This design was run with modified .lib files in place of the original ASAP7 PDK's. Gate delays, capacitances and power were changed (see the excerpt below), so these are not the results of the original ASAP7. The PDK's .lef, .gds and wire RC files are unchanged.

### src/rtl/pipe_hazard_ctrl_pkg.sv
// pipe_hazard_ctrl_pkg
// Shared constants and types for the pipeline hazard controller.
//   - REG_ADDR_W : register-index width, shared with the register file
//   - hz_state_e : controller FSM state encoding
package pipe_hazard_ctrl_pkg;

    localparam int REG_ADDR_W = 5;

    typedef enum logic [1:0] {
        ST_RUN      = 2'd0,
        ST_MEM_WAIT = 2'd1,
        ST_FLUSH    = 2'd2
    } hz_state_e;

endpackage : pipe_hazard_ctrl_pkg

### src/rtl/hazard_perf_cnt.sv
// hazard_perf_cnt
// Saturating event counter. With EN=0 it builds no flops and drives zero.
// Ports:
//   i_clk    : clock
//   i_rst_n  : asynchronous active-low reset
//   i_inc    : count this cycle
//   o_count  : current count, sticks at all-ones
module hazard_perf_cnt #(
    parameter int W  = 32,
    parameter bit EN = 1'b1
) (
    input  logic         i_clk,
    input  logic         i_rst_n,
    input  logic         i_inc,
    output logic [W-1:0] o_count
);

    generate
        if (EN) begin : g_cnt
            localparam logic [W-1:0] ONE = {{(W-1){1'b0}}, 1'b1};
            logic [W-1:0] r_count;

            // Saturating count register.
            always_ff @(posedge i_clk or negedge i_rst_n) begin
                if (!i_rst_n) begin
                    r_count <= {W{1'b0}};
                end else if (i_inc && (r_count != {W{1'b1}})) begin
                    r_count <= r_count + ONE;
                end else begin
                    r_count <= r_count;
                end
            end

            assign o_count = r_count;
        end else begin : g_off
            logic w_unused;
            assign w_unused = &{1'b0, i_clk, i_rst_n, i_inc};
            assign o_count  = {W{1'b0}};
        end
    endgenerate

endmodule : hazard_perf_cnt

### src/rtl/pipe_hazard_ctrl.sv
// pipe_hazard_ctrl
// Central stall/flush controller for the 5-stage in-order pipeline. Produces
// the ready_go/clear controls of IF/ID, ID/EX and EX/MEM and the PC redirect
// select. Priority: memory wait > redirect > load-use.
// Optional feature macro: HAZARD_PERF_EN (stall/flush performance counters;
// when undefined both counter ports are constant 0 and no counter flops exist).
// Ports:
//   clk, rst_n                      : clock, asynchronous active-low reset
//   id_valid/id_rs1/id_rs2/id_use_* : ID-stage source operand info
//   ex_valid/ex_L_type/ex_Rd        : EX-stage instruction info (load detect)
//   ex_redirect                     : taken branch/JAL/JALR resolved in EX
//   mem_req/dmem_ready              : MEM access request and acknowledge
//   *_ready_go                      : stage hand-over enables
//   if_id_clear/id_ex_clear         : pipeline register invalidates
//   pc_redirect                     : PC mux selects EX target
//   stall_cycles/flush_count        : performance counters
module pipe_hazard_ctrl
    import pipe_hazard_ctrl_pkg::*;
#(
    parameter int REG_ADDR_W   = pipe_hazard_ctrl_pkg::REG_ADDR_W,
    parameter int FLUSH_CYCLES = 1,
    parameter int CNT_W        = 32
) (
    input  logic                  clk,
    input  logic                  rst_n,
    input  logic                  id_valid,
    input  logic [REG_ADDR_W-1:0] id_rs1,
    input  logic [REG_ADDR_W-1:0] id_rs2,
    input  logic                  id_use_rs1,
    input  logic                  id_use_rs2,
    input  logic                  ex_valid,
    input  logic                  ex_L_type,
    input  logic [REG_ADDR_W-1:0] ex_Rd,
    input  logic                  ex_redirect,
    input  logic                  mem_req,
    input  logic                  dmem_ready,
    output logic                  if_id_ready_go,
    output logic                  id_ex_ready_go,
    output logic                  ex_mem_ready_go,
    output logic                  if_id_clear,
    output logic                  id_ex_clear,
    output logic                  pc_redirect,
    output logic [CNT_W-1:0]      stall_cycles,
    output logic [CNT_W-1:0]      flush_count
);

    localparam logic [1:0] FLUSH_LOAD = 2'(FLUSH_CYCLES);

`ifdef HAZARD_PERF_EN
    localparam bit PERF_EN = 1'b1;
`else
    localparam bit PERF_EN = 1'b0;
`endif

    hz_state_e  r_state;
    hz_state_e  w_state_nxt;
    logic [1:0] r_flush_cnt;
    logic [1:0] w_flush_cnt_nxt;
    logic       w_mem_stall;
    logic       w_load_use;
    logic       w_any_stall;

    assign w_mem_stall = mem_req & ~dmem_ready;

    // x0 is never a real dependency, so a load targeting it cannot stall.
    assign w_load_use = ex_valid & ex_L_type & (ex_Rd != {REG_ADDR_W{1'b0}}) & id_valid &
                        ((id_use_rs1 & (id_rs1 == ex_Rd)) | (id_use_rs2 & (id_rs2 == ex_Rd)));

    // State and flush down-counter registers.
    always_ff @(posedge clk or negedge rst_n) begin
        if (!rst_n) begin
            r_state     <= ST_RUN;
            r_flush_cnt <= 2'd0;
        end else begin
            r_state     <= w_state_nxt;
            r_flush_cnt <= w_flush_cnt_nxt;
        end
    end

    // Next-state and stage control decode.
    always_comb begin
        w_state_nxt     = r_state;
        w_flush_cnt_nxt = r_flush_cnt;
        if_id_ready_go  = 1'b1;
        id_ex_ready_go  = 1'b1;
        ex_mem_ready_go = 1'b1;
        if_id_clear     = 1'b0;
        id_ex_clear     = 1'b0;
        pc_redirect     = 1'b0;
        case (r_state)
            ST_RUN: begin
                if (w_mem_stall) begin
                    if_id_ready_go  = 1'b0;
                    id_ex_ready_go  = 1'b0;
                    ex_mem_ready_go = 1'b0;
                    w_state_nxt     = ST_MEM_WAIT;
                end else if (ex_redirect) begin
                    // The ID instruction is flushed, so any load-use match is moot.
                    pc_redirect     = 1'b1;
                    if_id_clear     = 1'b1;
                    id_ex_clear     = 1'b1;
                    w_state_nxt     = ST_FLUSH;
                    w_flush_cnt_nxt = FLUSH_LOAD;
                end else if (w_load_use) begin
                    if_id_ready_go  = 1'b0;
                    id_ex_ready_go  = 1'b0;
                end else begin
                    w_state_nxt     = ST_RUN;
                end
            end
            ST_MEM_WAIT: begin
                // A non-zero counter means the wait interrupted a flush.
                if (dmem_ready) begin
                    w_state_nxt = (r_flush_cnt != 2'd0) ? ST_FLUSH : ST_RUN;
                end else begin
                    if_id_ready_go  = 1'b0;
                    id_ex_ready_go  = 1'b0;
                    ex_mem_ready_go = 1'b0;
                end
            end
            ST_FLUSH: begin
                if (w_mem_stall) begin
                    if_id_ready_go  = 1'b0;
                    id_ex_ready_go  = 1'b0;
                    ex_mem_ready_go = 1'b0;
                    w_state_nxt     = ST_MEM_WAIT;
                end else if (ex_redirect) begin
                    pc_redirect     = 1'b1;
                    if_id_clear     = 1'b1;
                    id_ex_clear     = 1'b1;
                    w_flush_cnt_nxt = FLUSH_LOAD;
                end else begin
                    if_id_clear = 1'b1;
                    if (r_flush_cnt <= 2'd1) begin
                        w_flush_cnt_nxt = 2'd0;
                        w_state_nxt     = ST_RUN;
                    end else begin
                        w_flush_cnt_nxt = r_flush_cnt - 2'd1;
                    end
                end
            end
            default: begin
                w_state_nxt     = ST_RUN;
                w_flush_cnt_nxt = 2'd0;
            end
        endcase
    end

    assign w_any_stall = ~(if_id_ready_go & id_ex_ready_go & ex_mem_ready_go);

    hazard_perf_cnt #(.W(CNT_W), .EN(PERF_EN)) u_stall_cnt (
        .i_clk   (clk),
        .i_rst_n (rst_n),
        .i_inc   (w_any_stall),
        .o_count (stall_cycles)
    );

    hazard_perf_cnt #(.W(CNT_W), .EN(PERF_EN)) u_flush_cnt (
        .i_clk   (clk),
        .i_rst_n (rst_n),
        .i_inc   (pc_redirect),
        .o_count (flush_count)
    );

endmodule : pipe_hazard_ctrl

### config.mk
export PLATFORM = asap7
export DESIGN_NAME = pipe_hazard_ctrl
export DESIGN_NICKNAME = d
export VERILOG_FILES = /design/src/rtl/pipe_hazard_ctrl_pkg.sv /design/src/rtl/hazard_perf_cnt.sv /design/src/rtl/pipe_hazard_ctrl.sv
export SDC_FILE = /design/constraint.sdc
export NUM_CORES = 1
export LEC_CHECK = 0
export ABC_AREA = 0
export BUFFER_PORTS_ARGS = -buffer_cell BUFx2_ASAP7_75t_R
export CORE_UTILIZATION = 34
export CORNER = TC
export CTS_CLUSTER_DIAMETER = 10
export CTS_CLUSTER_SIZE = 8
export DETAILED_ROUTE_END_ITERATION = 12
export HOLD_SLACK_MARGIN = 5.0
export MAX_ROUTING_LAYER = M5
export PLACE_DENSITY = 0.72
export SYNTH_ARGS = -nofsm -noshare
export SYNTH_HDL_FRONTEND = slang
export SYNTH_SLANG_ARGS = --single-unit
export TC_NLDM_LIB_FILES = /design/modified/asap7sc7p5t_AO_RVT_TT_nldm_211120.lib /design/modified/asap7sc7p5t_INVBUF_RVT_TT_nldm_220122.lib /design/modified/asap7sc7p5t_OA_RVT_TT_nldm_211120.lib /design/modified/asap7sc7p5t_SIMPLE_RVT_TT_nldm_211120.lib /design/modified/asap7sc7p5t_SEQ_RVT_TT_nldm_220123.lib
### constraint.sdc
# times in ps, capacitances in fF
create_clock -name clk -period 370 [get_ports clk]
set_input_delay 18.5 -clock clk [delete_from_list [all_inputs] [get_ports clk]]
set_output_delay 18.5 -clock clk [all_outputs]
set_load 0.5 [all_outputs]
### asap7_excerpts/config.mk
# Some lines of asap7/config.mk
# A value set with ?= is a default, which the design's own settings replace.
export DONT_USE_CELLS          = *x1p*_ASAP7* *xp*_ASAP7*
export DONT_USE_CELLS          += SDF* ICG*
export PLACE_DENSITY ?= 0.60
export MIN_ROUTING_LAYER       ?= M2
export MIN_CLK_ROUTING_LAYER   ?= M4
export MAX_ROUTING_LAYER       ?= M7
### asap7_excerpts/tech.lef
# Some lines of asap7/lef/asap7_tech_1x_201209.lef
LAYER M2
  TYPE ROUTING ;
  DIRECTION HORIZONTAL ;
  WIDTH 0.018 ;
  PITCH 0.045 0.036 ;
END M2
LAYER M3
  TYPE ROUTING ;
  DIRECTION VERTICAL ;
  PITCH 0.036 ;
  WIDTH 0.018 ;
END M3
LAYER M4
  TYPE ROUTING ;
  DIRECTION HORIZONTAL ;
  PITCH 0.048 ;
  WIDTH 0.024 ;
END M4
LAYER M5
  TYPE ROUTING ;
  DIRECTION VERTICAL ;
  PITCH 0.048 ;
  WIDTH 0.024 ;
END M5
LAYER M6
  TYPE ROUTING ;
  DIRECTION HORIZONTAL ;
  PITCH 0.064 ;
  WIDTH 0.032 ;
END M6
LAYER M7
  TYPE ROUTING ;
  DIRECTION VERTICAL ;
  PITCH 0.064 ;
  WIDTH 0.032 ;
  TYPE ROUTING ;
  DIRECTION VERTICAL ;
END M7
# Some lines of asap7/lef/asap7sc7p5t_28_R_1x_220121a.lef
SITE asap7sc7p5t
  CLASS CORE ;
  SIZE 0.054 BY 0.270 ;
END asap7sc7p5t
### asap7_excerpts/setRC.tcl
# Some lines of asap7/setRC.tcl
# kohm/um and fF/um, for estimates until the routed wires are extracted.
set_layer_rc -layer M2 -resistance 4.62311E-02 -capacitance 1.84542E-01
set_layer_rc -layer M3 -resistance 3.63251E-02 -capacitance 1.53955E-01
set_layer_rc -layer M4 -resistance 2.03083E-02 -capacitance 1.89434E-01
set_layer_rc -layer M5 -resistance 1.93005E-02 -capacitance 1.71593E-01
set_layer_rc -layer M6 -resistance 1.18619E-02 -capacitance 1.76146E-01
set_layer_rc -layer M7 -resistance 1.25311E-02 -capacitance 1.47030E-01
set_wire_rc -signal -resistance 3.23151E-02 -capacitance 1.73323E-01
set_wire_rc -clock -resistance 5.13971E-02 -capacitance 1.44549E-01
### asap7_excerpts/modified/cells.lib
/* Modified .lib (not the original ASAP7 values) */
/* An excerpt, not the whole library; the values are the modified ones that the flow read. It holds,
   for a selection of cell families, the type with the most total area after synthesis (run 1). Some
   cells of the worst setup path after synthesis (run 1) are included. Some of that path's arcs have
   their delay table, with only the index points near the path's slews and loads. Of an arc's
   conditions, only those that set its delay on the path are kept. The other tables are samples, cut
   to their first index points. All files have the units and conditions of the first. Other cells,
   attributes and tables are omitted. */
/* /design/modified/asap7sc7p5t_AO_RVT_TT_nldm_211120.lib (modified) */
library (asap7sc7p5t_AO_RVT_TT_nldm_211120) {
  delay_model : table_lookup;
  capacitive_load_unit (1,ff);
  leakage_power_unit : "1pW";
  time_unit : "1ps";
  voltage_unit : "1V";
  nom_voltage : 0.7;
  lu_table_template (delay_template_7x7_x1) {
    variable_1 : input_net_transition;
    variable_2 : total_output_net_capacitance;
  }
  cell (AO21x1_ASAP7_75t_R) {
    area : 0.08748;
    leakage_power () {
      value : 78.8665;
    }
    pin (Y) {
      direction : output;
      function : "(A1 * A2) + (B)";
    }
    pin (A1) {
      direction : input;
      capacitance : 0.683911;
    }
    pin (A2) {
      direction : input;
      capacitance : 0.701125;
    }
    pin (B) {
      direction : input;
      capacitance : 0.702007;
    }
  }
  cell (AO221x1_ASAP7_75t_R) {
    area : 0.1458;
    pin (Y) {
      direction : output;
      function : "(A1 * A2) + (B1 * B2) + (C)";
      timing () {
        related_pin : "C";
        timing_sense : positive_unate;
        timing_type : combinational;
        when : "(A1 * !A2 * B1 * !B2)";
        cell_fall (delay_template_7x7_x1) {
          index_1 ("10, 20");
          index_2 ("0.72, 1.44");
          values ( \
            "46.4731, 51.9433", \
            "50.208, 55.7033" \
          );
        }
      }
    }
    pin (A1) {
      direction : input;
      capacitance : 0.580449;
    }
    pin (A2) {
      direction : input;
      capacitance : 0.538255;
    }
    pin (B1) {
      direction : input;
      capacitance : 0.636938;
    }
    pin (B2) {
      direction : input;
      capacitance : 0.596493;
    }
    pin (C) {
      direction : input;
      capacitance : 0.592439;
    }
  }
}
/* /design/modified/asap7sc7p5t_INVBUF_RVT_TT_nldm_220122.lib (modified) */
library (asap7sc7p5t_INVBUF_RVT_TT_nldm_211120) {
  lu_table_template (delay_template_7x7_x1) {
    variable_1 : input_net_transition;
    variable_2 : total_output_net_capacitance;
  }
  power_lut_template (power_template_7x7_x1) {
    variable_1 : input_transition_time;
    variable_2 : total_output_net_capacitance;
  }
  cell (BUFx2_ASAP7_75t_R) {
    area : 0.0729;
    leakage_power () {
      value : 121.419;
    }
    pin (Y) {
      direction : output;
      function : "A";
      timing () {
        related_pin : "A";
        timing_sense : positive_unate;
        timing_type : combinational;
        cell_rise (delay_template_7x7_x1) {
          index_1 ("20, 40");
          index_2 ("1.44, 2.88, 5.76");
          values ( \
            "25.0947, 28.8319, 35.6347", \
            "31.2209, 35.0752, 41.9489" \
          );
        }
      }
      internal_power () {
        related_pin : "A";
        rise_power (power_template_7x7_x1) {
          index_1 ("5, 10");
          index_2 ("1.44, 2.88");
          values ( \
            "0.099062, 0.103799", \
            "0.0969844, 0.101328" \
          );
        }
      }
    }
    pin (A) {
      direction : input;
      capacitance : 0.550307;
    }
  }
  cell (INVx4_ASAP7_75t_R) {
    area : 0.08748;
    leakage_power () {
      value : 218.959;
    }
    pin (Y) {
      direction : output;
      function : "!A";
      timing () {
        related_pin : "A";
        timing_sense : negative_unate;
        timing_type : combinational;
        cell_fall (delay_template_7x7_x1) {
          index_1 ("80, 160, 320");
          index_2 ("2.88, 5.76, 11.52");
          values ( \
            "33.1986, 46.3229, 65.8164", \
            "42.855, 60.8164, 87.6487", \
            "54.0292, 78.7711, 116.03" \
          );
        }
      }
    }
    pin (A) {
      direction : input;
      capacitance : 2.35981;
    }
  }
}
/* /design/modified/asap7sc7p5t_OA_RVT_TT_nldm_211120.lib (modified) */
library (asap7sc7p5t_OA_RVT_TT_nldm_211120) {
  lu_table_template (delay_template_7x7_x1) {
    variable_1 : input_net_transition;
    variable_2 : total_output_net_capacitance;
  }
  cell (OA211x2_ASAP7_75t_R) {
    area : 0.11664;
    leakage_power () {
      value : 96.6521;
    }
    pin (Y) {
      direction : output;
      function : "(A1 * B * C) + (A2 * B * C)";
      timing () {
        related_pin : "A1";
        timing_sense : positive_unate;
        timing_type : combinational;
        cell_rise (delay_template_7x7_x1) {
          index_1 ("5, 10, 20");
          index_2 ("1.44, 2.88, 5.76");
          values ( \
            "30.7381, 35.6299, 43.7972", \
            "32.3844, 37.2823, 45.44", \
            "36.0007, 40.881, 49.0146" \
          );
        }
      }
    }
    pin (A1) {
      direction : input;
      capacitance : 0.517378;
    }
    pin (A2) {
      direction : input;
      capacitance : 0.547922;
    }
    pin (B) {
      direction : input;
      capacitance : 0.417441;
    }
    pin (C) {
      direction : input;
      capacitance : 0.428721;
    }
  }
}
/* /design/modified/asap7sc7p5t_SIMPLE_RVT_TT_nldm_211120.lib (modified) */
library (asap7sc7p5t_SIMPLE_RVT_TT_nldm_211120) {
  lu_table_template (delay_template_7x7_x1) {
    variable_1 : input_net_transition;
    variable_2 : total_output_net_capacitance;
  }
  power_lut_template (power_template_7x7_x1) {
    variable_1 : input_transition_time;
    variable_2 : total_output_net_capacitance;
  }
  cell (AND2x2_ASAP7_75t_R) {
    area : 0.08748;
    leakage_power () {
      value : 103.352;
    }
    pin (Y) {
      direction : output;
      function : "(A * B)";
      timing () {
        related_pin : "A";
        timing_sense : positive_unate;
        timing_type : combinational;
        cell_rise (delay_template_7x7_x1) {
          index_1 ("5, 10, 20");
          index_2 ("1.44, 2.88");
          values ( \
            "21.9762, 26.0286", \
            "23.3461, 27.3862", \
            "25.9569, 29.9901" \
          );
        }
      }
    }
    pin (A) {
      direction : input;
      capacitance : 0.439827;
    }
    pin (B) {
      direction : input;
      capacitance : 0.478953;
    }
  }
  cell (NAND2x1_ASAP7_75t_R) {
    area : 0.08748;
    leakage_power () {
      value : 55.6537;
    }
    pin (Y) {
      direction : output;
      function : "(!A) + (!B)";
      timing () {
        related_pin : "A";
        timing_sense : negative_unate;
        timing_type : combinational;
        cell_rise (delay_template_7x7_x1) {
          index_1 ("20, 40");
          index_2 ("0.72, 1.44");
          values ( \
            "21.736, 25.8812", \
            "29.4375, 34.942" \
          );
        }
      }
    }
    pin (A) {
      direction : input;
      capacitance : 0.970379;
    }
    pin (B) {
      direction : input;
      capacitance : 0.970524;
    }
  }
  cell (NOR2x1_ASAP7_75t_R) {
    area : 0.08748;
    leakage_power () {
      value : 68.1121;
    }
    pin (Y) {
      direction : output;
      function : "(!A * !B)";
      timing () {
        related_pin : "A";
        timing_sense : negative_unate;
        timing_type : combinational;
        cell_rise (delay_template_7x7_x1) {
          index_1 ("5, 10, 20");
          index_2 ("0.72, 1.44");
          values ( \
            "18.9921, 24.7334", \
            "22.069, 27.8556", \
            "26.9542, 33.3932" \
          );
        }
      }
    }
    pin (A) {
      direction : input;
      capacitance : 1.04141;
    }
    pin (B) {
      direction : input;
      capacitance : 1.05787;
    }
  }
  cell (OR5x1_ASAP7_75t_R) {
    area : 0.11664;
    leakage_power () {
      value : 69.9081;
    }
    pin (Y) {
      direction : output;
      function : "(A) + (B) + (C) + (D) + (E)";
      timing () {
        related_pin : "A";
        timing_sense : positive_unate;
        timing_type : combinational;
        cell_rise (delay_template_7x7_x1) {
          index_1 ("5, 10");
          index_2 ("0.72, 1.44, 2.88");
          values ( \
            "26.9623, 32.2381, 41.9275", \
            "29.7848, 35.0189, 44.6798" \
          );
        }
      }
    }
    pin (A) {
      direction : input;
      capacitance : 0.56316;
    }
    pin (B) {
      direction : input;
      capacitance : 0.511937;
    }
    pin (C) {
      direction : input;
      capacitance : 0.510127;
    }
    pin (D) {
      direction : input;
      capacitance : 0.510813;
    }
    pin (E) {
      direction : input;
      capacitance : 0.551479;
    }
  }
  cell (TIEHIx1_ASAP7_75t_R) {
    area : 0.04374;
    leakage_power () {
      value : 0.973285;
    }
    pin (H) {
      direction : output;
      function : "1";
    }
  }
  cell (XNOR2x2_ASAP7_75t_R) {
    area : 0.16038;
    leakage_power () {
      value : 305.133;
    }
    pin (Y) {
      direction : output;
      function : "(A * B) + (!A * !B)";
      timing () {
        related_pin : "A";
        timing_sense : positive_unate;
        timing_type : combinational;
        when : "B";
        cell_rise (delay_template_7x7_x1) {
          index_1 ("5, 10");
          index_2 ("1.44, 2.88, 5.76");
          values ( \
            "25.9192, 30.2934, 37.8053", \
            "27.2858, 31.6594, 39.1729" \
          );
        }
      }
      internal_power () {
        related_pin : "B";
        when : "!A";
        rise_power (power_template_7x7_x1) {
          index_1 ("5, 10, 20");
          index_2 ("1.44, 2.88, 5.76");
          values ( \
            "0.357474, 0.363196, 0.368819", \
            "0.354584, 0.360069, 0.365485", \
            "0.350328, 0.355813, 0.361538" \
          );
        }
      }
    }
    pin (A) {
      direction : input;
      capacitance : 0.924022;
    }
    pin (B) {
      direction : input;
      capacitance : 0.893331;
    }
  }
}
/* /design/modified/asap7sc7p5t_SEQ_RVT_TT_nldm_220123.lib (modified) */
library (asap7sc7p5t_SEQ_RVT_TT_nldm_220123) {
  lu_table_template (delay_template_7x7) {
    variable_1 : input_net_transition;
    variable_2 : total_output_net_capacitance;
  }
  power_lut_template (passive_power_template_7x1) {
    variable_1 : input_transition_time;
  }
  cell (DFFASRHQNx1_ASAP7_75t_R) {
    area : 0.37908;
    leakage_power () {
      value : 256.814;
    }
    pin (QN) {
      direction : output;
      function : "IQN";
      timing () {
        related_pin : "CLK";
        timing_sense : non_unate;
        timing_type : rising_edge;
        cell_rise (delay_template_7x7) {
          index_1 ("5, 10, 20");
          index_2 ("5.76, 11.52");
          values ( \
            "113.917, 148.877", \
            "116.407, 151.368", \
            "121.244, 156.234" \
          );
        }
      }
    }
    pin (CLK) {
      direction : input;
      capacitance : 0.536963;
      internal_power () {
        when : "(!D * !RESETN * !SETN * !QN)";
        rise_power (passive_power_template_7x1) {
          index_1 ("5, 10, 20");
          values ( \
            "0.229632, 0.227133, 0.222936" \
          );
        }
      }
    }
    pin (D) {
      direction : input;
      capacitance : 0.651548;
    }
    pin (RESETN) {
      direction : input;
      capacitance : 0.858156;
    }
    pin (SETN) {
      direction : input;
      capacitance : 1.25216;
    }
    ff (IQN,IQNN) {
      clear : "!SETN";
      clocked_on : "CLK";
      next_state : "!D";
      preset : "!RESETN";
    }
  }
}
# results with the modified .lib
Yosys cells after proc, flatten, opt, wreduce, memory -nomap -nowiden
Index checks and enable logic that the tools add are counted.
{ "classes": {"div": 0, "muxes": 26, "n_eq_ne": 11, "n_lt_le_gt_ge": 1, "shift": 0, "bitwise_logic": 10, "n_reduce_logical": 6, "n_addsub": 1, "mul": 0} }
{ "op_table": {"columns": ["operator", "count"], "rows": [
  ["2-bit two-way mux", 13],
  ["2-bit case mux with 3 select lines", 2],
  ["5-bit == test", 2],
  ["1-bit two-way mux", 8],
  ["2-bit inequality test (second input constant)", 4],
  ["4-bit AND reduction", 2],
  ["1-bit bitwise AND", 7],
  ["3-bit inequality test (second input constant)", 2],
  ["5-bit nonzero test", 1],
  ["4-bit inequality test (second input constant)", 1],
  ["1-bit case mux with 2 select lines", 2],
  ["1-bit case mux with 3 select lines", 1],
  ["2-bit by 1-bit == test with 1-bit output (second input constant)", 1],
  ["2-bit == test (second input constant)", 1],
  ["2-bit by 1-bit <= comparator with 1-bit output (second input constant)", 1],
  ["2-bit logical NOT", 1],
  ["1-bit NOT", 2],
  ["2-bit nonzero test", 1],
  ["2-bit OR reduction", 1],
  ["2-bit by 1-bit subtractor with 2-bit output (second input constant)", 1],
  ["1-bit OR", 1]
]} }
{ "word_totals": {"memories": 0, "word_cells": 57, "out_inout_bits": 70, "mem_bits_ro": 0, "input_bits": 25, "latch_bits": 0, "mem_bits_rw": 0, "register_bits": 4} }

Depth between registers and ports, before layout
Gate-level depths: netlist (run 1).
{ "logic_depth": {"depth_word": 8, "depth_mapped": 5, "ltp_nobuf": 4} }

Modules after synthesis
From an unflattened synthesis (run 1), not the netlist that was laid out.
{ "unflattened": {"hier_cells": 118, "hier_area_um2": 11.329} }
{ "modules_own_cells": {"columns": ["mod", "area_each_um2", "instances", "seq_area_each_um2", "cells_each"], "rows": [
  ["pipe_hazard_ctrl", 6.576, 1, 1.516, 52],
  ["hazard_perf_cnt", 2.377, 2, 0.000, 33]
]} }

Least setup slack after synthesis (run 1)
No wires, ideal clock.
{ "synth_timing": {"path_kind": "flip-flop to output port", "start": "reg r_state[1]", "end": "out if_id_ready_go", "arrival_ps": 297.9, "setup_slack_ps": 53.6, "n_path_buf": 1, "stages_incl_launch_ff": 6, "required_time_ps": 351.5, "path_cell_list": "DFFASRHQNx1 INVx4 AO211x2 AO221x1 NAND2x1 BUFx2"} }
{ "synth_between": {"elab_chain_len": 2, "elab_cells_between_ends": 4, "classes_between": "2 x eq/ne; 1 x mux; 1 x reduce/logical"} }
{ "synth_rtl": {"columns": ["item", "line_no", "text"], "rows": [
  ["start: declaration", "pipe_hazard_ctrl.sv:55", "hz_state_e r_state;"],
  ["start signal: assignment", "pipe_hazard_ctrl.sv:75", "r_state <= w_state_nxt;"],
  ["2-bit == test (tied with other cells)", null, null],
  ["1-bit case mux with 3 select lines *", null, null],
  ["end: declaration", "pipe_hazard_ctrl.sv:37", "output logic if_id_ready_go,"]
]} }
Mark *: on every way between the ends. The rest lies on a longest branch, timed or not.

Worst setup path after layout (run 1)
{ "layout_timing": {"start": "reg r_state[1]", "end": "out if_id_ready_go"} }
{ "layout_between": {"elab_chain_len": 2, "elab_cells_between_ends": 4, "classes_between": "2 x eq/ne; 1 x mux; 1 x reduce/logical"} }
{ "layout_rtl": {"columns": ["item", "line_no", "text"], "rows": [
  ["2-bit == test (tied with other cells)", "pipe_hazard_ctrl.sv:90", "case (r_state)"],
  ["1-bit case mux with 3 select lines *", "pipe_hazard_ctrl.sv:90", null]
]} }
Marked as above.

The excerpt's cells in the synthesized netlist (run 1)
{ "synth_cells_by_type": {"columns": ["lib_cell", "count", "area_um2"], "rows": [
  ["BUFx2", 66, 4.811],
  ["XNOR2x2", 10, 1.604],
  ["DFFASRHQNx1", 4, 1.516],
  ["AO21x1", 4, 0.350],
  ["OA211x2", 3, 0.350],
  ["AND2x2", 3, 0.262],
  ["INVx4", 3, 0.262],
  ["NAND2x1", 2, 0.175],
  ["AO221x1", 1, 0.146],
  ["OR5x1", 1, 0.117],
  ["NOR2x1", 1, 0.087],
  ["TIEHIx1", 1, 0.044],
  ["types not in the excerpt (13)", 18, 1.779],
  ["total", 117, 11.504]
]} }

Cell delays on the worst setup path before layout (run 1)
No wires, ideal clock.
{ "synth_launch": {"path_kind": "flip-flop to output port", "launch_clk_at_ps": 0.0} }
{ "synth_arcs": {"columns": ["lib_cell", "pins", "edge_in_out", "in_slew_ps", "load_fF", "cell_delay_ps"], "rows": [
  ["DFFASRHQNx1", "CLK->QN", "rise->rise", 0.0, 6.02, 113.0],
  ["INVx4", "A->Y", "rise->fall", 94.1, 3.40, 37.4],
  ["AO211x2", "B->Y", "fall->fall", 45.7, 1.21, 48.8],
  ["AO221x1", "C->Y", "fall->fall", 16.3, 0.93, 50.5],
  ["NAND2x1", "A->Y", "fall->rise", 20.8, 1.05, 24.0],
  ["BUFx2", "A->Y", "rise->rise", 25.5, 0.50, 24.3]
]} }
{ "synth_capture": {"arrival_ps": 297.9, "required_time_ps": 351.5, "setup_slack_ps": 53.6} }

# results with the modified .lib
==> results of run 1 <==
-- power breakdown --
part / total (uW) / switching, uW / internal (uW)
Combinational: 35.2 / 19.1 / 16.1
Clock: 9.62 / 4.99 / 4.63
Sequential: 14.0 / 2.66 / 11.3
-- placed cells by master, fill, tap and decap left out, drive strengths merged, types with 2 or more instances in the layout --
| master | instances |
|---|---|
| AND2 | 3 |
| AND4 | 2 |
| AO21 | 6 |
| BUF | 38 |
| DFFASRHQN | 4 |
| INV | 7 |
| NAND2 | 2 |
| OA21 | 2 |
| OA211 | 3 |
| TIEHI | 4 |
| TIELO | 64 |
| XNOR2 | 10 |
-- final cells by class --
type	count	area, sq um	share of cell area, %
Multi-Input combinational cell	38	4.64	34.1
Clock buffer	3	0.219	1.61
Sequential cell	4	1.52	11.1
Tap cell	42	1.22	9.00
Tie cell	68	2.97	21.9
Inverter	7	0.452	3.32
Timing Repair Buffer	35	2.58	19.0
-- flip-flops by register name, summed over array words and instances (netlist names) --
| name | count |
|---|---|
| r_flush_cnt | 2 |
| r_state | 2 |
-- critical path: stages, from the launching register on --
cell	delay [ps]
DFFASRHQNx1	99
INVx4	33
AO211x2	49
AO221x1	51
NAND2x1	25
BUFx2	25
-- cell families after synthesis --
| family | after synthesis | share of synthesized area (%) |
|---|---|---|
| other cells | 2 | 0.760 |
| simple gates | 12 | 9.89 |
| flops | 4 | 13.2 |
| xor+xnor | 10 | 13.9 |
| buf+inv | 73 | 45.8 |
| compound gates | 16 | 16.5 |
-- routing by layer --
layer	up-vias	routed length (um)
M1	320	-
M2	363	75
M3	103	79
M4	48	38
M5	0	40
M6	0	0
M7	-	0
-- how the worst min path moves through the flow --
stage / slack, ps / end / start / cells past startpoint
floorplan: -12 / r_flush_cnt[0] / rst_n / 0
global placement: 5 / r_flush_cnt[0] / rst_n / 1
detailed placement: 5 / r_flush_cnt[0] / rst_n / 1
CTS: 15 / r_flush_cnt[0] / rst_n / 4
global route: 17 / r_flush_cnt[0] / rst_n / 4
finish: 15 / r_flush_cnt[0] / rst_n / 4
-- through the flow --
stage / instances / utilization (%) / total power [uW]
floorplan: 183 / - / 46.0
global placement: 191 / 40.2 / 48.4
detailed placement: 191 / 40.2 / 48.6
CTS: 197 / 41.5 / 58.7
global route: 197 / 41.5 / 62.1
finish: 197 / 41.5 / 58.8
==> results.md, run 1 <==
* Status: completed
* Remaining antenna violation count after routing at 0
* Rows at 21
* Via Count at 834
* Top cells by area, synth: BUFx2 42%, XNOR2x2 14%, DFFASRHQNx1 13%
* Wire per inst at 1.19 um
* Final-stage net count at 182
* Clk Latency, worst-skew pair at 39 ps
* Fraction of layout cells with a size suffix above 1 at 41.3%
* CTS Root Cell: BUFx2
* Max-Slew Margin vs Limit at 79.7%
* Die area at 61.1 sq um
* Clk sinks at 4
* Core area at 32.8 sq um
* Synth cell types at 25
* Launch point of the worst path: r_state[1]
* Final GP Congestion at 0.558
* R2R Setup Slk at 84 ps
* IO Count at 95
* RR Startpoint: r_flush_cnt[0]
* Dpl cell area at 13.2 sq um
* Drt initial violations at 3
* Most Crowded Layer GR: M2
* Total GRT Usage at 5.94%
* Worst slack at placement at 72.9 ps
* CP Launch Type: register
* Most frequent cell after synthesis: BUFx2
* Arrival time worst endpoint at 322 ps
* Final hold slack at 15.1 ps
* Die height at 7.82 um
* Starting Density at 35.1%
* Ant diodes at 0
* Pre-antenna DRT Iters at 2
* RSZ-0062 raised after global routing: false
* WP data required at 352 ps
* Final setup TNS at 0 ps
* Cell accounting for the most synthesized area: BUFx2
* GR Util M3 at 6.91%
* MaxCap Viol Count at 0
* Port Buffer Count at 30
* Setup WS post-layout at 29.1 ps
* Cells on worst reg2reg path at 4
* Area grow syn2layout at 18.2%
* TritonCTS clock tree: done
* H-tree depth at 1
* Tcrit/Tclk final at 92.1%
* Flops & latches, synth at 4
* Vias in the first global route at 920
* Slew Limit Fails at 0
* First-pass GRT wire length at 352 um
* DP Wirelength at 229 um
* Post-synth top cells: 66 x BUFx2, 10 x XNOR2x2, 4 x AO21x1, 4 x DFFASRHQNx1
* Mean Syn Cell Area at 0.0983 sq um
* Largest net degree at the start of global routing at 7
* P_leak at 0.00684 uW
* Synth warn at 1
* Netlist Area Pre-Place at 11.5 sq um
* Top_reg_cell synth: DFFASRHQNx1
* Synthesized instance count at 117
* DR vias/cell at 4.23
* Setup bufs post-CTS at 0
* Sequential fraction of the synthesis area at 13.2%
* # hold bufs at CTS at 3
* Fin. Hold Viols at 0
* M2 Use GR at 8.20%
* Fmax at 2930 MHz
* Num CTS Buffers at 3
* Pwr Density at 4320 nW/um^2
* Post-synth top area share at 41.8%
* Setup-failing EPs final at 0
* Tmin final at 341 ps
* Clock-pin transition on the worst setup and hold timing paths at 11 ps
* Worst clock skew at 1.38 ps
* Hold/Removal Path Class: input port to async pin
* Post-Route WL at 235 um
* CP Capture Point: if_id_ready_go
* Largest buffer count on any clock path at 2
* Critical path class: register to output pin
* Critical Path Sink Type: output pin
* Finished layout cell area at 13.6 sq um
* Asr flop ratio synth at 100%
* Maximum vdd drop at 2.02 mV
* Worst-path fanout max at 4
* Die W at 7.82 um
* Worst Tran Pin Value at 65.1 ps
* Layout fillers at 196
* RR Endpoint: r_flush_cnt[0]
* M4 Resource Use GR at 2.99%
* GRT overflow at 0
* Post_cts resized at 0
* Residual DRC at 0
(Power assumes the default switching activity.)
==> inputs of run 2 (changes only) <==
--- a/config.mk
+++ b/config.mk
@@ -15,6 +15,7 @@
 export HOLD_SLACK_MARGIN = 5.0
 export MAX_ROUTING_LAYER = M5
 export PLACE_DENSITY = 0.72
+export SLEW_MARGIN = 10
 export SYNTH_ARGS = -nofsm -noshare
 export SYNTH_HDL_FRONTEND = slang
 export SYNTH_SLANG_ARGS = --single-unit
==> constraint.sdc (replaced) <==
# times in ps, capacitances in fF
create_clock -name clk -period 430 [get_ports clk]
set_input_delay 43 -clock clk [delete_from_list [all_inputs] [get_ports clk]]
set_output_delay 43 -clock clk [all_outputs]
set_load 0.5 [all_outputs]
# results with the modified .lib
==> results.md, run 2 (synthesis gave the netlist of run 1 again) <==
* MaxCap Viol Count at 0
* P_leak at 0.00656 uW
* TritonCTS clock tree: done
* Top routing layer in use: M5
* Rows at 21
* Largest buffer count on any clock path at 2
* WP data required at 387 ps
* Die area at 61.1 sq um
* Fmax at 2520 MHz
* CP Launch Type: register
* Tot Pwr at 49.4 uW
* Port Buffer Count at 30
* Pwr Density at 3700 nW/um^2
* H-tree depth at 1
* M3 WL post-DR at 72 um
* Clk sinks at 4
* Worst clock skew at 1.38 ps
* DR WL M4 at 41 um
* Ant diodes at 0
* Total GRT Usage at 5.91%
* Critical Path Sink Type: output pin
* Fraction of layout cells with a size suffix above 1 at 40.1%
* CTS Root Cell: BUFx2
* Die W at 7.82 um
* Wire per inst at 1.19 um
* Core area at 32.8 sq um
* Register area at 1.52 sq um
* Dpl cell area at 13.0 sq um
* Vias in the first global route at 928
* Worst-path fanout max at 7
* Tmin final at 398 ps
* Setup-failing EPs final at 0
* Maximum vdd drop at 2.49 mV
* Pre-antenna DRT Iters at 2
* Most frequent cells in the layout: 64 x TIELOx1, 35 x BUFx2, 10 x XNOR2x2
* Final GP Congestion at 0.562
* Status: completed
* Arrival time worst endpoint at 355 ps
* Tcrit/Tclk final at 92.5%
* Biggest regs: r_flush_cnt: 2 flops, r_state: 2 flops
* Die height at 7.82 um
* Critical path class: register to output pin
* GRT overflow at 0
* Clk Latency, worst-skew pair at 39 ps
* DP Wirelength at 225 um
* DR vias/cell at 4.14
* Final-stage net count at 179
* Hold/Removal Path Class: input port to async pin
* Fin. Hold Viols at 0
* IO Count at 95
* Max-Slew Margin vs Limit at 67.4%
* Commonest non-fill, non-tap cell in the layout: TIELOx1
* Multi-input gate area at 4.64 sq um
* Drt initial violations at 13
* Remaining antenna violation count after routing at 0
* R2R Setup Slk at 111 ps
* Layout fillers at 197
* Post-layout util at 40.8%
* Largest net degree at the start of global routing at 8
* Clock-pin transition on the worst setup and hold timing paths at 11 ps
* Num CTS Buffers at 3
* Post-Route WL at 230 um
* Area grow syn2layout at 16.1%
* Slew Limit Fails at 0
* Worst Tran Pin Value at 104 ps
* Setup bufs post-CTS at 0
* Starting Density at 35.1%
* Final setup TNS at 0 ps
* First-pass GRT wire length at 355 um
* Finished layout cell area at 13.4 sq um
* Via Count at 803
* M2 WL at 75 um
* RSZ-0062 raised after global routing: false
* Residual DRC at 0
[run 2: cell count changes in the layout (fill, tap and decap cells not counted), sizes merged]
cell	previous run	this run
BUF	38	35
[run 2: layer usage]
layer,vias up,global-route usage [%]
M2,340,8.44
M3,103,6.42
M7,-,-
M4,46,3.61
M5,0,4.68
M1,314,-
M6,0,-
[run 2: stage by stage]
step                      std cells  setup slack (ps)  hold WS [ps]
after global routing            194              22.7          23.4
after CTS                       194              30.7          22.0
after global placement          189              77.9          29.8
after detailed placement        189              76.6          29.8
final                           194              32.4          21.8
after floorplan                 183              89.1          12.5
[run 2: where the power goes]
group	internal (uW)	switching (uW)	leakage, uW
Clock	3.98	4.23	0.000182
Sequential	9.75	3.79	0.000583
Combinational	13.2	14.4	0.00580
Total	26.9	22.5	0.00656
[run 2: cell type report]
type	instances	area share (%)
multi-input cells	38	34.7
tie cells	68	22.3
repair buffers	32	17.5
flip-flops and latches	4	11.4
well taps	42	9.17
inverters	7	3.38
clock buffers	3	1.64
[run 2: path summary, 6_finish.rpt]
| path | startpoint | endpoint | depth (start not counted) |
|---|---|---|---|
| worst max-delay path | r_state[1] | id_ex_ready_go | 5 |
| worst min-delay path | rst_n | r_flush_cnt[1] | 3 |
| worst max register to register | r_state[0] | r_state[1] | 4 |
| worst min register to register | r_flush_cnt[1] | r_flush_cnt[0] | 3 |
| max in group asynchronous | rst_n | r_state[0] | 3 |
| min in group clk | dmem_ready | r_state[0] | 3 |
[run 2: timing repair]
action,in CTS,in global routing
endpoints found under the hold margin,4,0
hold buffers,2,0
gates resized for setup,0,0
[run 2: worst max-delay path: stages (launching register included)]
cell and delay, ps:
DFFASRHQNx1 122, INVx4 40, AO211x2 51, AO221x1 51, NAND2x1 25, BUFx2 25
==> inputs of run 3 (changes only) <==
--- a/config.mk
+++ b/config.mk
@@ -14,7 +14,7 @@
 export DETAILED_ROUTE_END_ITERATION = 12
 export HOLD_SLACK_MARGIN = 5.0
 export MAX_ROUTING_LAYER = M5
-export PLACE_DENSITY = 0.72
+export PLACE_DENSITY = 0.75
 export SLEW_MARGIN = 10
 export SYNTH_ARGS = -nofsm -noshare
 export SYNTH_HDL_FRONTEND = slang
==> constraint.sdc (replaced) <==
# times in ps, capacitances in fF
create_clock -name clk -period 350 [get_ports clk]
set_input_delay 35 -clock clk [delete_from_list [all_inputs] [get_ports clk]]
set_output_delay 35 -clock clk [all_outputs]
set_load 0.5 [all_outputs]
# results with the modified .lib
==> results.md, run 3 (synthesis gave the netlist of run 1 again) <==
* Status: completed
* RR Endpoint: r_state[1]
* Fraction of layout cells with a size suffix above 1 at 42.0%
* TritonCTS clock tree: done
* Slowest cell on the critical path: DFFASRHQNx1
* Finished layout cell area at 13.8 sq um
* Worst-path fanout max at 3
* Arrival time worst endpoint at 312 ps
* CP Launch Type: register
* M3 WL post-DR at 83 um
* DR vias/cell at 4.22
* Logic pwr share at 60.5%
* P_leak at 0.00709 uW
* Setup-failing EPs final at 0
* Largest buffer count on any clock path at 2
* Critical Path Sink Type: output pin
* Commonest non-fill, non-tap cell in the layout: TIELOx1
* Flop pwr share at 23.0%
* Pre-antenna DRT Iters at 2
* Clock-pin transition on the worst setup and hold timing paths at 12 ps
* DR WL M4 at 42 um
* Maximum vdd drop at 1.80 mV
* Pwr Density at 4660 nW/um^2
* Tcrit/Tclk final at 99.0%
* Ant diodes at 0
* Clk Latency, worst-skew pair at 40 ps
* Remaining antenna violation count after routing at 0
* Tmin final at 347 ps
* Launch point of the worst path: r_state[0]
* Clock power share at 16.4%
* Fmax at 2890 MHz
* Starting Density at 35.1%
* R2R Setup Slk at 49 ps
* Dpl cell area at 13.2 sq um
* First-pass GRT wire length at 366 um
* Setup WS post-layout at 3.42 ps
* Port Buffer Count at 30
* Most frequent cells in the layout: 64 x TIELOx1, 35 x BUFx2, 10 x XNOR2x2, 5 x BUFx3
* Post-Route WL at 248 um
* Fin. Hold Viols at 0
* Max-Slew Margin vs Limit at 80.7%
* Final-stage net count at 184
* Tot Pwr at 64.2 uW
* WP data required at 315 ps
* Switching power at 29.2 uW
* Die area at 61.1 sq um
* Biggest regs: r_flush_cnt: 2 flops, r_state: 2 flops
* Drt initial violations at 7
* Worst clock skew at 1.89 ps
* Worst slack at placement at 37.6 ps
* Layout fillers at 208
* Worst Tran Pin Value at 61.8 ps
* Switching Share at 45.5%
* Slowest Stage Delay on Critical Path at 99 ps
* CTS Root Cell: BUFx2
* Via Count at 840
* Hold/Removal Path Class: input port to async pin
* MaxCap Viol Count at 0
* Internal power at 35.0 uW
* Residual DRC at 0
* H-tree depth at 1
* Num CTS Buffers at 3
* Core area at 32.8 sq um
* Die W at 7.82 um
* GRT overflow at 0
* IO Count at 95
* Area grow syn2layout at 19.9%
* M2 WL at 80 um
* Final GP Congestion at 0.580
* Cells along the critical path: INVx4, AO211x2, AO221x1, NAND2x1, BUFx2
* Clk sinks at 4
* Vias in the first global route at 949
* Rows at 21
* CP Capture Point: if_id_ready_go
* Cells on worst reg2reg path at 6
* Largest net degree at the start of global routing at 7
* Total GRT Usage at 6.35%
* RR Startpoint: r_state[0]
* Wire per inst at 1.25 um
* Slew Limit Fails at 0
* RSZ-0062 raised after global routing: true
* Critical path class: register to output pin
* Die height at 7.82 um
* DP Wirelength at 234 um
## run 3: worst min-delay path by stage
stage,from,endpoint,cells past startpoint
after floorplan,rst_n,r_flush_cnt[0],0
after global placement,rst_n,r_flush_cnt[0],1
after detailed placement,rst_n,r_flush_cnt[1],1
after CTS,rst_n,r_state[0],3
after global routing,rst_n,r_state[0],3
final,rst_n,r_state[0],3
## run 3: stage by stage
step	TNS, ps	hold WS (ps)	cells	utilization, %
3_3_place_gp	0	21.8	191	40.2
4_1_cts	-9.05	12.4	198	41.8
2_1_floorplan	0	4.53	183	-
6_report	0	13.3	199	42.1
5_1_grt	-18.1	12.6	199	42.1
3_5_place_dp	0	22.2	191	40.2
## run 3: worst max-delay path, delay by kind of cell (launching register included)
| kind | cells | cell delay (ps) |
|---|---|---|
| AOI/OAI and AO/OA | 2 | 98 |
| buffers and inverters | 2 | 52 |
| and+or+nand+nor | 1 | 22 |
| DFF | 1 | 99 |
## run 3: layer usage
| layer | vias to the layer above | global-route usage, % | share of wire, % |
|---|---|---|---|
| M6 | 0 | - | 0 |
| M3 | 107 | 7.07 | 33 |
| M4 | 46 | 3.61 | 17 |
| M5 | 0 | 5.19 | 16 |
| M2 | 363 | 9.01 | 32 |
| M7 | - | - | 0 |
| M1 | 324 | - | - |
## run 3: cell type report
cell class / count / area (sq um) / share of cell area [%]
clock buffer: 3 / 0.219 / 1.59
inverter: 7 / 0.452 / 3.28
multi-input combinational: 38 / 4.64 / 33.6
tie: 68 / 2.97 / 21.6
timing repair buffer: 37 / 2.77 / 20.1
sequential: 4 / 1.52 / 11.0
tap: 42 / 1.22 / 8.88
## run 3: power groups by stage
stage               clock network, uW  logic [uW]  registers, uW
finish                           10.6        38.9           14.8
global route                     11.7        41.8           14.9
CTS                              10.9        38.0           14.8
detailed placement                  0        36.3           15.0
global placement                    0        36.3           14.9
floorplan                           0        32.3           16.3
## run 3: repair_timing
item	CTS	global route
pin swaps	2	0
resized for setup	0	0
hold buffers	2	0
setup buffers	2	1
setup endpoints to repair	3	2
hold endpoints to repair	4	0
